`config.mk`:
```
export PLATFORM = ihp-sg13g2
export DESIGN_NAME = mem_arbiter
export DESIGN_NICKNAME = d
export VERILOG_FILES = /design/src/rtl/mem_arbiter_pkg.sv /design/src/rtl/mem_arbiter_rr_arb2.sv /design/src/rtl/mem_arbiter.sv
export SDC_FILE = /design/constraint.sdc
export NUM_CORES = 1
export LEC_CHECK = 0
export ABC_CLOCK_PERIOD_IN_PS = 1010
export BUFFER_PORTS_ARGS = -buffer_cell sg13g2_buf_2
export CAP_MARGIN = 15
export CORE_MARGIN = 24
export CORE_UTILIZATION = 47
export CTS_CLUSTER_SIZE = 5
export DETAILED_ROUTE_END_ITERATION = 6
export HOLD_SLACK_MARGIN = 0.1
export PLACE_DENSITY = 0.79
export SLEW_MARGIN = 20
export SYNTH_ARGS = -nofsm -noshare
export SYNTH_HDL_FRONTEND = slang
export SYNTH_HIERARCHICAL = 1
export SYNTH_SLANG_ARGS = --single-unit
```
`constraint.sdc`:
```
create_clock -name clk -period 1.01 [get_ports clk]
set_input_delay 0 -clock clk [delete_from_list [all_inputs] [get_ports clk]]
set_output_delay 0 -clock clk [all_outputs]
set_load 0.005 [all_outputs]
```
`src/rtl/mem_arbiter_pkg.sv`:
```
// -----------------------------------------------------------------------------
// mem_arbiter_pkg
// Shared definitions for the instruction/data memory arbiter:
//   - default address width and timeout length
//   - FSM state encoding (IDLE, BUSY, RESP)
//   - owner encoding used for the grant, the done pulse and the round-robin
//     last-served pointer
// No ports; imported by mem_arbiter and rr_arb2.
// -----------------------------------------------------------------------------
package mem_arbiter_pkg;

  localparam int AW_DEFAULT  = 10;
  localparam int TMO_DEFAULT = 15;

  // Width of the saturating BUSY-cycle counter
  localparam int CNT_W = 4;

  typedef enum logic [1:0] {
    IDLE = 2'd0,
    BUSY = 2'd1,
    RESP = 2'd2
  } state_t;

  typedef enum logic {
    OWN_I = 1'b0,
    OWN_D = 1'b1
  } owner_t;

endpackage

```
`src/rtl/mem_arbiter_rr_arb2.sv`:
```
// -----------------------------------------------------------------------------
// rr_arb2
// Two-way round-robin selector. Purely combinational: picks the single
// requester when only one is active, otherwise the one that was not served
// last.
// Ports:
//   i_req   [1:0]  request vector, bit 0 = instruction, bit 1 = data
//   i_last         owner that was served most recently
//   o_grant [1:0]  one-hot winner (same bit order as i_req), 0 when idle
// -----------------------------------------------------------------------------
module rr_arb2
  import mem_arbiter_pkg::*;
(
  input  logic   [1:0] i_req,
  input  owner_t       i_last,
  output logic   [1:0] o_grant
);

  // A tie goes to whichever side did not win the previous transaction,
  // so two permanently asserted requesters strictly alternate.
  always_comb begin
    o_grant = 2'b00;
    case (i_req)
      2'b01:   o_grant = 2'b01;
      2'b10:   o_grant = 2'b10;
      2'b11:   o_grant = (i_last == OWN_D) ? 2'b01 : 2'b10;
      default: o_grant = 2'b00;
    endcase
  end

endmodule

```
`src/rtl/mem_arbiter.sv`:
```
// -----------------------------------------------------------------------------
// mem_arbiter
// Shares one data memory between an instruction-cache refill port and a
// data-cache port. One transaction at a time: IDLE picks a winner, BUSY
// drives the memory strobe until mem_ready (or a timeout), RESP pulses the
// owner's done for one cycle. Every output is a register.
// Ports:
//   clk, RST                 clock (rising edge), synchronous active-high reset
//   i_req, i_addr            instruction refill request / word address
//   i_gnt, i_done, i_rdata   instruction grant, done pulse, captured line
//   d_req, d_we, d_addr,
//   d_wdata                  data request, 1 = word write / 0 = line read
//   d_gnt, d_done, d_rdata   data grant, done pulse, captured line
//   mem_rd_en, mem_wr_en     line read / word write strobes to memory
//   mem_addr, mem_wdata      latched address and write word
//   mem_ready, mem_rdata     memory completion and read line
//   err                      sticky timeout flag
// -----------------------------------------------------------------------------
module mem_arbiter
  import mem_arbiter_pkg::*;
#(
  parameter int AW  = AW_DEFAULT,
  parameter int TMO = TMO_DEFAULT
) (
  input  logic          clk,
  input  logic          RST,
  input  logic          i_req,
  input  logic [AW-1:0] i_addr,
  output logic          i_gnt,
  output logic          i_done,
  output logic [127:0]  i_rdata,
  input  logic          d_req,
  input  logic          d_we,
  input  logic [AW-1:0] d_addr,
  input  logic [31:0]   d_wdata,
  output logic          d_gnt,
  output logic          d_done,
  output logic [127:0]  d_rdata,
  output logic          mem_rd_en,
  output logic          mem_wr_en,
  output logic [AW-1:0] mem_addr,
  output logic [31:0]   mem_wdata,
  input  logic          mem_ready,
  input  logic [127:0]  mem_rdata,
  output logic          err
);

  state_t             r_state;
  owner_t             r_owner;
  owner_t             r_lastServed;
  logic               r_we;
  logic [CNT_W-1:0]   r_cnt;

  state_t             w_stateNext;
  owner_t             w_ownerNext;
  owner_t             w_lastNext;
  logic               w_weNext;
  logic [CNT_W-1:0]   w_cntNext;
  logic               w_errNext;
  logic               w_iGntNext;
  logic               w_dGntNext;
  logic               w_rdEnNext;
  logic               w_wrEnNext;
  logic [AW-1:0]      w_addrNext;
  logic [31:0]        w_wdataNext;
  logic               w_iDoneNext;
  logic               w_dDoneNext;
  logic [127:0]       w_iRdataNext;
  logic [127:0]       w_dRdataNext;
  logic [1:0]         w_win;
  logic               w_timeout;

  rr_arb2 u_rrArb (
    .i_req   ({d_req, i_req}),
    .i_last  (r_lastServed),
    .o_grant (w_win)
  );

  // Timeout fires on the BUSY edge where the counter already holds TMO.
  // The counter is zero-extended so a TMO above the counter range simply
  // never matches instead of being silently truncated.
  assign w_timeout = ({{(32 - CNT_W){1'b0}}, r_cnt} == TMO);

  // Next-state and next-output logic. Every register holds by default;
  // done pulses default low so they only last the one RESP cycle.
  // mem_ready takes priority over the timeout so a completion arriving on
  // the timeout edge is treated as a normal finish.
  always_comb begin
    w_stateNext  = r_state;
    w_ownerNext  = r_owner;
    w_lastNext   = r_lastServed;
    w_weNext     = r_we;
    w_cntNext    = r_cnt;
    w_errNext    = err;
    w_iGntNext   = i_gnt;
    w_dGntNext   = d_gnt;
    w_rdEnNext   = mem_rd_en;
    w_wrEnNext   = mem_wr_en;
    w_addrNext   = mem_addr;
    w_wdataNext  = mem_wdata;
    w_iDoneNext  = 1'b0;
    w_dDoneNext  = 1'b0;
    w_iRdataNext = i_rdata;
    w_dRdataNext = d_rdata;

    case (r_state)
      IDLE: begin
        if (w_win != 2'b00) begin
          w_stateNext = BUSY;
          w_cntNext   = '0;
          if (w_win[1]) begin
            w_ownerNext = OWN_D;
            w_addrNext  = d_addr;
            w_wdataNext = d_wdata;
            w_weNext    = d_we;
            w_dGntNext  = 1'b1;
            w_rdEnNext  = ~d_we;
            w_wrEnNext  = d_we;
          end else begin
            w_ownerNext = OWN_I;
            w_addrNext  = i_addr;
            w_weNext    = 1'b0;
            w_iGntNext  = 1'b1;
            w_rdEnNext  = 1'b1;
            w_wrEnNext  = 1'b0;
          end
        end
      end

      BUSY: begin
        if (mem_ready || w_timeout) begin
          w_stateNext = RESP;
          w_cntNext   = '0;
          w_lastNext  = r_owner;
          w_iGntNext  = 1'b0;
          w_dGntNext  = 1'b0;
          w_rdEnNext  = 1'b0;
          w_wrEnNext  = 1'b0;
          if (r_owner == OWN_D) begin
            w_dDoneNext = 1'b1;
          end else begin
            w_iDoneNext = 1'b1;
          end
          if (mem_ready) begin
            if (!r_we) begin
              if (r_owner == OWN_D) begin
                w_dRdataNext = mem_rdata;
              end else begin
                w_iRdataNext = mem_rdata;
              end
            end
          end else begin
            w_errNext = 1'b1;
          end
        end else if (r_cnt != '1) begin
          w_cntNext = r_cnt + {{(CNT_W - 1){1'b0}}, 1'b1};
        end
      end

      RESP: begin
        w_stateNext = IDLE;
      end

      default: begin
        w_stateNext = IDLE;
      end
    endcase
  end

  // State and output registers. Reset clears everything, including an
  // in-flight transaction, and points last-served at the data side so the
  // instruction side wins the first tie.
  always_ff @(posedge clk) begin
    if (RST) begin
      r_state      <= IDLE;
      r_owner      <= OWN_I;
      r_lastServed <= OWN_D;
      r_we         <= 1'b0;
      r_cnt        <= '0;
      err          <= 1'b0;
      i_gnt        <= 1'b0;
      d_gnt        <= 1'b0;
      mem_rd_en    <= 1'b0;
      mem_wr_en    <= 1'b0;
      mem_addr     <= '0;
      mem_wdata    <= '0;
      i_done       <= 1'b0;
      d_done       <= 1'b0;
      i_rdata      <= '0;
      d_rdata      <= '0;
    end else begin
      r_state      <= w_stateNext;
      r_owner      <= w_ownerNext;
      r_lastServed <= w_lastNext;
      r_we         <= w_weNext;
      r_cnt        <= w_cntNext;
      err          <= w_errNext;
      i_gnt        <= w_iGntNext;
      d_gnt        <= w_dGntNext;
      mem_rd_en    <= w_rdEnNext;
      mem_wr_en    <= w_wrEnNext;
      mem_addr     <= w_addrNext;
      mem_wdata    <= w_wdataNext;
      i_done       <= w_iDoneNext;
      d_done       <= w_dDoneNext;
      i_rdata      <= w_iRdataNext;
      d_rdata      <= w_dRdataNext;
    end
  end

endmodule

```
==> results of run 1 <==
kinds of logic (layout without fill, tap and decap cells):
family | count (synthesis) | after routing | share of synthesized area, %
and+or+nand+nor | 652 | 652 | 19.3
DFF | 314 | 314 | 61.3
buffers and inverters | 116 | 1042 | 6.87
AOI/OAI and AO/OA | 308 | 308 | 11.7
muxes | 11 | 11 | 0.795
other | 1 | 314 | 0.0289
registers in the layout, indices dropped and copies added, names as in the netlist, 2 cells and up:
| name | cells |
|---|---|
| r_state | 2 |
| mem_addr | 10 |
| i_rdata | 128 |
| r_cnt | 4 |
| mem_wdata | 32 |
| d_rdata | 128 |
final timing paths:
kind | startpoint | to | slack [ns] | cells past startpoint
setup / recovery | r_state[0]$_SDFFE_PP0P_ | d_rdata[103]$_SDFFE_PP0P_ | -0.21 | 8
setup reg to reg | r_state[0]$_SDFFE_PP0P_ | d_rdata[103]$_SDFFE_PP0P_ | -0.21 | 8
hold / removal | d_wdata[11] | mem_wdata[11]$_SDFFE_PP0P_ | 0.17 | 4
hold reg to reg | i_rdata[104]$_SDFFE_PP0P_ | i_rdata[104]$_SDFFE_PP0P_ | 0.29 | 2
cell type report:
type                            count  area (sq um)
Clock buffer                       84          3670
Clock inverter                      1          5.44
Fill cell                        1327          7460
Inverter                            6          32.7
Multi-Input combinational cell    971         10100
Sequential cell                   314         15400
Tie cell                          314          2280
Timing Repair Buffer              951         13400
timing repair:
| action | CTS | global route |
|---|---|---|
| hold buffers | 183 | 2 |
| gates resized for setup | 270 | 463 |
| endpoints found under the hold margin | 314 | 4 |
| pin swaps | 83 | 152 |
| setup buffers | 23 | 35 |
| endpoints found under the setup margin | 305 | 310 |
metrics by stage:
| step | power (uW) | std cells | TNS (ns) |
|---|---|---|---|
| 3_3_place_gp | 19600 | 2324 | -18.58 |
| 2_1_floorplan | 18600 | 1715 | -6.37 |
| 3_5_place_dp | 19700 | 2326 | -26.89 |
| 4_1_cts | 36600 | 2615 | -18.53 |
| 6_report | 38100 | 2641 | -32.53 |
| 5_1_grt | 38700 | 2641 | -50.60 |
worst reg2reg max path, stage delays in order, from the launching register on:
cell      delay (ns)
dfrbpq_2        0.20
nor2b_2         0.12
and4_2          0.22
buf_8           0.11
buf_16          0.07
buf_16          0.07
buf_8           0.08
nand2_2         0.09
a21oi_2         0.12
cells in the final DEF (no fill, tap or decap), types with 26 or more instances in the layout:
master | synthesis | routed
a21oi_1 | 279 | 98
a21oi_2 | 21 | 202
buf_1 | 42 | 102
buf_16 | 2 | 152
buf_2 | 8 | 518
buf_8 | 42 | 69
dfrbpq_1 | 314 | 311
dlygate4sd3_1 | 0 | 185
nand2_1 | 583 | 289
nand2_2 | 0 | 294
nor2_1 | 28 | 26
tiehi | 1 | 314
report_power, final:
part	internal (uW)	total [uW]	switching, uW
registers	17400	17600	206
logic	1920	3720	1800
clock network	11600	16800	5190
total	30900	38100	7200
routing by layer:
metal   vias up  routed length (um)  track usage [%]  share of wire, %
Metal4       16               14200             1.64                13
Metal2     8392               55400             40.4                51
Metal3     1477               39100             19.6                36
Metal5        -                 169           0.0753              0.16
Metal1     7014                   -                -                 -
==> results.md, run 1 <==
Clocking:
- The depth of the CTS H-tree is 4.
- The insertion delay of the later-clocked pin in the worst-skew pair is 0.40 ns.
- The clock root buffer master is buf_8.
- The TritonCTS clock tree is built.
- The clock net sink count is roughly 310.
- TritonCTS created 80 clock buffers.
- Clock-pin slew was measured on the worst setup and hold paths at around 0.020 ns.
- The clock passes through at most 3 buffers.

Timing:
- The total count of max-transition violations in the final report came to 0.
- The worst path in the final design needs a cycle of 1.22 ns, including I/O delays and setup.
- The fmax is 818 MHz.
- The post-route clock period utilization is 121%.
- Setup violations remaining at the end of the flow were counted as 311.
- The max-fanout violation count is 1.
- Measured against its own limit, the worst slew margin works out to 88.3%.
- The tightest hold path in the finished design has a slack of 0.167 ns.
- The hold violation count in the final report is 0.
- The transition time of the tightest slew-check pin is 0.294 ns.
- The post-route worst setup slack is -0.213 ns.
- Setup repair after global routing could not meet its margin everywhere.
- On the final layout, the worst clock skew is 0.0137 ns.

GRT:
- The initial antenna violation count is 0.
- The total congestion overflow is 0.
- Across every metal layer, demand over resource in global routing totals between 10 and 15%.
- The largest net degree at the start of global routing is 17.
- The via count of the first global-routing pass is 15100.
- The first-pass GRT wire length is 129000 um.

Floorplan:
- The die extent in y is 279 um.
- The width of the die is 279 um.
- The starting density of the core is 47.9%.
- The area enclosed by the die boundary is 0.0779 sq mm.
- The top-level port count is about 490.
- The total area inside the core boundary comes to around 0.052 sq mm.
- The flow inserted 0 tap cells.
- The number of core rows is 60.

Yosys:
- In the post-synthesis netlist, the cell with the most instances is nand2_1.
- The commonest cells after synthesis are nand2_1, dfrbpq_1, a21oi_1.
- For this run, the number of Yosys warnings is 4.
- The synthesis-stage register bit count is 314.
- In the synthesized netlist, the number of instances is 1402.
- Of the synthesized area, sequential elements account for 61.3%.
- The predominant post-synthesis flop cell is dfrbpq_1.
- The synthesized netlist occupies a cell area of 0.0251 sq mm.
- A synthesized cell averages between 15 and 20 sq um.
- Counting distinct cell types in the post-synthesis netlist gives 29.
- The fraction of synthesized cell area taken by the top area cell type is between 60% and 70%.
- Yosys attributes the largest share of cell area to dfrbpq_1, nand2_1, a21oi_1, buf_8, a21oi_2.
- The biggest area contributor in the post-synthesis netlist is dfrbpq_1.

Worst setup path:
- STA classifies the critical path endpoint as a flop.
- The startpoint type of the worst setup path is a flop.
- The cell with the largest stage delay on the worst path is and4_2.
- The data arrival time of the worst path is between 1 and 1.5 ns.
- The delay of the slowest critical-path stage is approximately 0.22 ns.
- The setup path with the least slack is of type reg -> reg.
- Together, buffers and inverters on the worst path number 4.
- STA puts the critical path data required time at 1.25 ns.
- Broken down by cell family, the worst path's largest delay share belongs to simple AND/OR/NAND/NOR gates.
- Of all nets on the critical path, the largest fanout is 8.
- Traced cell by cell, the critical path runs through nor2b_2 -> and4_2 -> buf_8 -> buf_16 -> buf_16 -> buf_8 -> nand2_2 -> a21oi_2.

Pwr:
- In this run the static leakage power is ~1.1 uW.
- Dividing total power by cell area gives a power density of 849 mW/mm^2.
- Across the VDD grid, the largest voltage drop is 0.0213 V.

Cells and area:
- The finished layout cell area is 0.0449 sq mm.
- The area overhead of the layout relative to synthesis is 78.8%.
- The fraction of final layout cells sized beyond drive strength 1 is 47.8%.
- The core occupancy in the finished layout is 85.7%.
- The antenna cell count is 0.
- In the final design database the tool counted 2824 nets.

Route:
- The remaining antenna violation count after routing is 0.
- The final routed DRC violation total is 0.
- The number of violations reported at the end of detailed-routing iteration 0 is 1790.
- The wire length per cell after detailed routing is 41.3 um.
- The routed design has 109000 um of wire.
- The first detailed-routing pass ran for 5 iterations.
- In the routed layout, each cell is associated on average with a via count of 6.40.
- The routed via count is 16900.

Placement:
- The HPWL after detailed placement is 56100 um.
- The final weighted congestion of routability-driven global placement is approximately 0.60.
- OpenSTA, run right after detailed placement, puts the worst setup slack at -0.276 ns.
- The number of port buffers is 490.
- The area after detailed placement is 0.0330 sq mm.

Run status:
- The run finished, with violations left.
- The checks that failed: fanout limit, setup timing.

Flow run:
- The tool flagged a number of max-cap violations equal to 0.

Hold path:
- The class of the tightest hold or removal check is in -> reg.
Power figures use the tool's default switching activity.
==> run 2: changes to the inputs <==
- ABC_CLOCK_PERIOD_IN_PS: 1010 -> 1500
- CORE_UTILIZATION: 47 -> 56
- PLACE_DENSITY: 0.79 -> 0.88
- clock period: 1.01 -> 1.5 ns (I/O delays scaled with it)
==> results.md, run 2 (synthesized netlist as in run 1, its figures left out) <==
Run status:
- Run status: finished with violations (unchanged).
- Violated checks: fanout limit, setup timing (unchanged).

Route:
- The topmost layer with routed signal wires is Metal5 (unchanged).
- The post-detailed-route via-to-cell ratio is 6.65 (was 6.40).
- The number of detailed-routing iterations run before antenna repair was 6 (was 5).
- The wire length on Metal4 is 16800 um (was 14200 um).
- The routed via count is 17000 (was 16900).
- The wire length per cell after detailed routing is 39.8 um (was 41.3 um).
- The length of routed Metal3 wiring is 36900 um (was 39100 um).
- The routed wire length is 102000 um (was 109000 um).
- The post-route Metal2 wirelength came to 47500 um (was 55400 um).
- The remaining antenna violation count after routing was 0 (unchanged).
- The number of violations reported at the end of detailed-routing iteration 0 is 2116 (was 1790).
- The final routed DRC violation total came to 0 (unchanged).

GRT:
- The total congestion overflow is 0 (unchanged).
- The combined global-route utilization of all metal layers is 18.7% (was 14.8%).
- The first-pass GRT wire length is 141000 um (was 129000 um).
- The via count of the first global-routing pass came to 15700 (was 15100).
- The largest net degree at the start of global routing came to 17 (unchanged).
- The initial antenna violation count is 0 (unchanged).

Pwr:
- The switching fraction of total power is 18.4% (was 18.9%).
- The power share of the combinational group is 7.1% (was 9.8%).
- The standby leakage power was 0.774 uW (was 1.06 uW).
- The worst voltage drop across the vdd grid is 0.0272 V (was 0.0213 V).
- The internal power summed over all cells is 20300 uW (was 30900 uW).
- The ratio of total power to cell area was 645 mW/mm^2 (was 849 mW/mm^2).
- The power spent charging and discharging nets is 4570 uW (was 7200 uW).
- The part of the total power dissipated in sequential elements is 47.7% (was 46.2%).
- The part of the total power dissipated in the clock network is 45.2% (was 44.0%).

Worst setup path:
- The dominant cell type by count on the critical path is nand2b_1.
- The data required time at the worst endpoint came to 1.73 ns (was 1.25 ns).
- The startpoint type of the worst setup path is a flop (unchanged).
- The peak fanout along the critical path is 8 (unchanged).
- The data arrival time of the worst path is 1.79 ns (was 1.46 ns).
- Ordered list of cells on the worst path: nand2b_1 -> and2_1 -> nor2_2 -> nand2b_1 -> buf_1 -> nor2_1 -> nor3_1 (was nor2b_2 -> and4_2 -> buf_8 -> buf_16 -> buf_16 -> buf_8 -> nand2_2 -> a21oi_2).
- The cell with the largest stage delay on the worst path was buf_1 (was and4_2).
- The number of buffers and inverters on the critical path is 1 (was 4).
- The endpoint class of the critical path is a flop (unchanged).
- The type of the setup path with the least slack is reg -> reg (unchanged).
- The delay of the slowest critical-path stage is 0.24 ns (was 0.22 ns).
- The cell type group with the largest total delay on the critical path is simple AND/OR/NAND/NOR gates (unchanged).

Placement:
- The final weighted congestion of routability-driven global placement is 0.633 (was 0.597).
- The detailed-placement wirelength estimate came to 55600 um (was 56100 um).
- The post-placement worst setup slack came to 0.0539 ns (was -0.276 ns).
- The number of port buffers is 490 (unchanged).

Clocking:
- The clock-pin slew on the worst setup and hold paths came to 0.02 ns (about the same).
- The insertion delay of the later-clocked pin in the worst-skew pair came to 0.38 ns (was 0.40 ns).
- The buffer depth of the longest clock path came to 3 (unchanged).
- The number of buffers inserted during clock tree synthesis is 80 (unchanged).
- The clock net sink count is 314 (unchanged).
- The TritonCTS clock tree was built (unchanged).
- The clock root buffer master is buf_8 (unchanged).
- The depth of the CTS H-tree came to 4 (unchanged).

Timing:
- The setup TNS came to -0.165 ns (was -32.53 ns).
- The largest clock skew in the final design is 0.00638 ns (was 0.0137 ns).
- The hold violation count in the final report is 0 (unchanged).
- The number of setup violations in the final report came to 5 (was 311).
- The tightest slew margin relative to the limit is 84.6% (was 88.3%).
- The total count of max-transition violations in the final report is 0 (unchanged).
- The post-route clock period utilization is 104% (was 121%).
- The transition time of the tightest slew-check pin is 0.386 ns (was 0.294 ns).
- The post-route worst setup slack was -0.0580 ns (was -0.213 ns).
- The max-fanout violation count was 1 (unchanged).
- The minimum clock period is 1.56 ns (was 1.22 ns).
- The fmax is 642 MHz (was 818 MHz).

Floorplan:
- The number of core rows was 55 (was 60).
- The area enclosed by the die boundary is 0.0675 sq mm (was 0.0779 sq mm).
- The width of the die is 260 um (was 279 um).
- The starting density of the core is 57.0% (was 47.9%).
- The number of tapcells was 0 (unchanged).
- The die extent in y is 260 um (was 279 um).
- The core box area is 0.0440 sq mm (was 0.0524 sq mm).
- The top-level port count came to 491 (unchanged).

Cells and area:
- The most common cell after layout, fill and taps aside is nand2_1 (was buf_2).
- The antenna cell count is 0 (unchanged).
- Most frequent cells in the layout: nand2_1, buf_2, tiehi, dfrbpq_1, a21oi_1 (was buf_2, tiehi, dfrbpq_1, nand2_2, nand2_1).
- The area overhead of the layout relative to synthesis came to 53.3% (was 78.8%).
- Leading registers by flop count: d_rdata x128, i_rdata x128, mem_wdata x32 (unchanged).
- The net total in the final layout is 2743 (was 2824).
- The fraction of final layout cells sized beyond drive strength 1 is 25.3% (was 47.8%).

Flow run:
- The number of max-cap violations came to 0 (unchanged).

Hold path:
- The class of the tightest hold or removal check is in -> reg (unchanged).
==> run 2: changes by cell type in the layout (fill, tap and decap cells not counted), moves of 3 or more <==
cell,before,now
a21oi_1,98,276
nand2_2,294,1
buf_8,69,8
buf_2,518,514
a21oi_2,202,24
dlygate4sd3_1,185,188
buf_16,152,80
nand2_1,289,582
buf_1,102,153
==> run 2: path summary, 6_finish.rpt <==
check / startpoint / to / slack, ns / cells past startpoint
worst max-delay path: r_lastServed$_SDFFE_PP1P_ / mem_addr[3]$_SDFFE_PP0P_ / -0.06 / 7
worst min-delay path: d_wdata[1] / mem_wdata[1]$_SDFFE_PP0P_ / 0.17 / 4
worst max register to register: r_lastServed$_SDFFE_PP1P_ / mem_addr[3]$_SDFFE_PP0P_ / -0.06 / 7
worst min register to register: d_rdata[127]$_SDFFE_PP0P_ / d_rdata[127]$_SDFFE_PP0P_ / 0.30 / 2
==> run 2: repair_timing <==
item                       CTS  global route
setup buffers                0            11
hold endpoints to repair   313             0
hold buffers               188             0
resized for setup            0            25
setup endpoints to repair    0            90
==> run 2: metal layers <==
metal / up-vias / GRT usage [%]
Metal2: 8206 / 49.4
Metal1: 6820 / -
Metal5: - / 0.0909
Metal3: 1900 / 23.8
Metal4: 70 / 4.98
==> run 2: worst reg2reg max path: cells and delay by family, from the launching register on <==
family / cells / stage delay [ns]
buf+inv: 1 / 0.24
flops: 1 / 0.21
simple gates: 6 / 0.97
==> run 2: metrics by stage <==
step	cell area, sq um	hold slack [ns]	util [%]	total power (uW)	std cells
2_1_floorplan	27400	0.106	-	12500	1715
3_3_place_gp	31600	0.172	71.8	13000	2274
3_5_place_dp	31600	0.176	71.8	13100	2276
4_1_cts	38300	0.128	87.1	24300	2546
5_1_grt	38500	0.151	87.5	25200	2557
6_report	38500	0.170	87.5	24800	2557
==> run 2: area by class of cell <==
class	instances	area, sq um
flip-flops and latches	314	15400
repair buffers	870	9120
multi-input cells	971	8020
fillers	1077	5510
clock buffers	81	3650
tie cells	314	2280
inverters	6	32.7
clock inverters	1	5.44
==> run 2: power groups by stage <==
stage	logic [uW]	registers (uW)	clock network, uW
after floorplan	648	11900	0
after global placement	1150	11900	0
after detailed placement	1190	11900	0
after CTS	1550	11800	10900
after global routing	1870	11900	11500
final	1770	11900	11200
==> run 3: changes to the inputs <==
- TNS_END_PERCENT: not set -> 20
==> results.md, run 3 (synthesized netlist as in run 1, its figures left out) <==
Hold path:
- The worst hold path stage count was 4 (unchanged).
- The end point of the most critical hold path was mem_wdata[1]$_SDFFE_PP0P_ (unchanged).
- The hold path startpoint is d_wdata[1] (unchanged).
- The class of the tightest hold or removal check is in -> reg (unchanged).

Cells and area:
- The fraction of final layout cells sized beyond drive strength 1 came to 25.3% (about the same).
- The net total in the final layout is 2742 (was 2743).
- The core occupancy in the finished layout was 87.5% (about the same).
- The number of fillers in the final layout is 1080 (was 1077).
- Most frequent cells in the layout: nand2_1, buf_2, tiehi, dfrbpq_1, a21oi_1 (unchanged).
- The area occupied by multi-input gates is 0.00802 sq mm (unchanged).
- The sequential standard cell area is 0.0154 sq mm (unchanged).
- The most common cell after layout, fill and taps aside is nand2_1 (unchanged).
- The antenna cell count is 0 (unchanged).
- The area overhead of the layout relative to synthesis came to 53.3% (about the same).
- Leading registers by flop count: d_rdata x128, i_rdata x128, mem_wdata x32 (unchanged).

Clocking:
- The clock root buffer master is buf_8 (unchanged).
- The TritonCTS clock tree is built (unchanged).
- The clock-pin slew on the worst setup and hold paths is 0.02 ns (about the same).
- The clock net sink count was 314 (unchanged).
- The depth of the CTS H-tree is 4 (unchanged).
- The insertion delay of the later-clocked pin in the worst-skew pair is 0.39 ns (was 0.38 ns).
- The buffer depth of the longest clock path was 3 (unchanged).
- The number of buffers inserted during clock tree synthesis is 80 (unchanged).

GRT:
- The combined global-route utilization of all metal layers is 18.7% (unchanged).
- The first-pass GRT wire length came to 141000 um (unchanged).
- The total congestion overflow is 0 (unchanged).
- The via count of the first global-routing pass is 15700 (unchanged).
- The largest net degree at the start of global routing is 17 (unchanged).
- The initial antenna violation count is 0 (unchanged).

Worst setup path:
- The data arrival time of the worst path is 1.78 ns (was 1.79 ns).
- The depth of the worst register-to-register path is 7 (unchanged).
- The startpoint type of the worst setup path was a flop (unchanged).
- The number of buffers and inverters on the critical path came to 1 (unchanged).
- The delay of the slowest critical-path stage is 0.24 ns (about the same).
- The beginning of the worst register-to-register path is r_lastServed$_SDFFE_PP1P_ (unchanged).
- The cell with the largest stage delay on the worst path is buf_1 (unchanged).
- The dominant cell type by count on the critical path is nand2b_1 (unchanged).
- The data required time at the worst endpoint is 1.73 ns (about the same).
- Ordered list of cells on the worst path: nand2b_1 -> and2_1 -> nor2_2 -> nand2b_1 -> buf_1 -> nor2_1 -> nor3_1 (unchanged).
- The peak fanout along the critical path is 8 (unchanged).
- The type of the setup path with the least slack is reg -> reg (unchanged).
- The cell type group with the largest total delay on the critical path is simple AND/OR/NAND/NOR gates (unchanged).
- The worst setup path startpoint is r_lastServed$_SDFFE_PP1P_ (unchanged).
- The endpoint class of the critical path is a flop (unchanged).
- The number of logic stages on the critical path including buffering is 7 (unchanged).
- The setup slack of the worst register-to-register path was -0.05 ns (was -0.06 ns).
- The capture instance of the worst register-to-register path is mem_addr[3]$_SDFFE_PP0P_ (unchanged).

Placement:
- The detailed-placement wirelength estimate is 55600 um (unchanged).
- The final weighted congestion of routability-driven global placement is 0.633 (unchanged).
- The number of port buffers is 490 (unchanged).

Route:
- The post-route Metal2 wirelength was 47900 um (was 47500 um).
- The post-detailed-route via-to-cell ratio was 6.65 (about the same).
- The remaining antenna violation count after routing came to 0 (unchanged).
- The topmost layer with routed signal wires is Metal5 (unchanged).
- The wire length on Metal4 is 16500 um (was 16800 um).
- The final routed DRC violation total was 2 (was 0).
- The routed wire length is 102000 um (about the same).
- The number of detailed-routing iterations run before antenna repair is 7 (was 6).
- The number of violations reported at the end of detailed-routing iteration 0 was 2121 (was 2116).
- The routed via count came to 17000 (about the same).
- The length of routed Metal3 wiring is 37200 um (was 36900 um).
- The wire length per cell after detailed routing was 39.9 um (was 39.8 um).

Floorplan:
- The die extent in y is 260 um (unchanged).
- The number of core rows is 55 (unchanged).
- The core box area came to 0.0440 sq mm (unchanged).
- The top-level port count is 491 (unchanged).
- The area enclosed by the die boundary came to 0.0675 sq mm (unchanged).
- The width of the die is 260 um (unchanged).
- The starting density of the core came to 57.0% (unchanged).
- The number of tapcells is 0 (unchanged).

Timing:
- The max-fanout violation count was 1 (unchanged).
- The minimum clock period is 1.55 ns (was 1.56 ns).
- The setup TNS is -0.161 ns (was -0.165 ns).
- The fmax was 644 MHz (was 642 MHz).
- The final worst hold slack is 0.168 ns (was 0.170 ns).
- The transition time of the tightest slew-check pin is 0.383 ns (was 0.386 ns).
- The largest clock skew in the final design is 0.00624 ns (was 0.00638 ns).
- The post-route clock period utilization is 103% (was 104%).
- The hold violation count in the final report is 0 (unchanged).
- The total count of max-transition violations in the final report is 0 (unchanged).
- The tightest slew margin relative to the limit is 84.7% (was 84.6%).
- The post-route worst setup slack is -0.0524 ns (was -0.0580 ns).
- The number of setup violations in the final report is 6 (was 5).

Flow run:
- The number of max-cap violations is 0 (unchanged).

Pwr:
- The ratio of total power to cell area is 646 mW/mm^2 (was 645 mW/mm^2).
- The worst voltage drop across the vdd grid is 0.0273 V (was 0.0272 V).
- The standby leakage power is 0.774 uW (about the same).

Run status:
- Run status: finished with violations (unchanged).
- Violated checks: DRC, fanout limit, setup timing (was fanout limit, setup timing).
[run 3: per-stage QoR]
| step | area (sq um) | setup slack, ns | cells | total power [uW] |
|---|---|---|---|---|
| 2_1_floorplan | 27400 | 0.412 | 1715 | 12500 |
| 3_3_place_gp | 31600 | 0.126 | 2274 | 13000 |
| 3_5_place_dp | 31600 | 0.0539 | 2276 | 13100 |
| 4_1_cts | 38300 | 0.00873 | 2546 | 24300 |
| 5_1_grt | 38500 | -0.0992 | 2556 | 25200 |
| 6_report | 38500 | -0.0524 | 2556 | 24900 |
[run 3: area by class of cell]
cell class | count | share of cell area (%)
repair buffers | 869 | 23.7
tie cells | 314 | 5.92
clock inverters | 1 | 0.0141
flip-flops and latches | 314 | 40.0
multi-input cells | 971 | 20.8
clock buffers | 81 | 9.49
inverters | 6 | 0.0848
[run 3: worst max path at each step]
| stage | end |
|---|---|
| 2_1_floorplan | i_rdata[101]$_SDFFE_PP0P_ |
| 3_3_place_gp | d_rdata[15]$_SDFFE_PP0P_ |
| 3_5_place_dp | i_rdata[0]$_SDFFE_PP0P_ |
| 4_1_cts | mem_wdata[17]$_SDFFE_PP0P_ |
| 5_1_grt | mem_addr[3]$_SDFFE_PP0P_ |
| 6_report | mem_addr[3]$_SDFFE_PP0P_ |
[run 3: what timing repair did]
item	4_1_cts	5_1_grt
resized for setup	0	25
hold buffers	188	0
setup buffers	0	10
setup endpoints to repair	0	90
hold endpoints to repair	313	0
[run 3: routing by layer]
| layer | track usage, % | vias up |
|---|---|---|
| Metal3 | 23.8 | 1843 |
| Metal1 | - | 6813 |
| Metal2 | 49.4 | 8286 |
| Metal4 | 4.98 | 49 |
| Metal5 | 0.0909 | - |
[run 3: power breakdown]
part	total [uW]	internal, uW	switching [uW]
Sequential	11900	11700	137
Clock	11200	7780	3460
Combinational	1770	776	996
Total	24900	20300	4590
[run 3: worst min-delay path, stage by stage]
cell           delay (ns)
dlygate4sd3_1        0.36
buf_2                0.08
nand2_1              0.03
a21oi_1              0.05
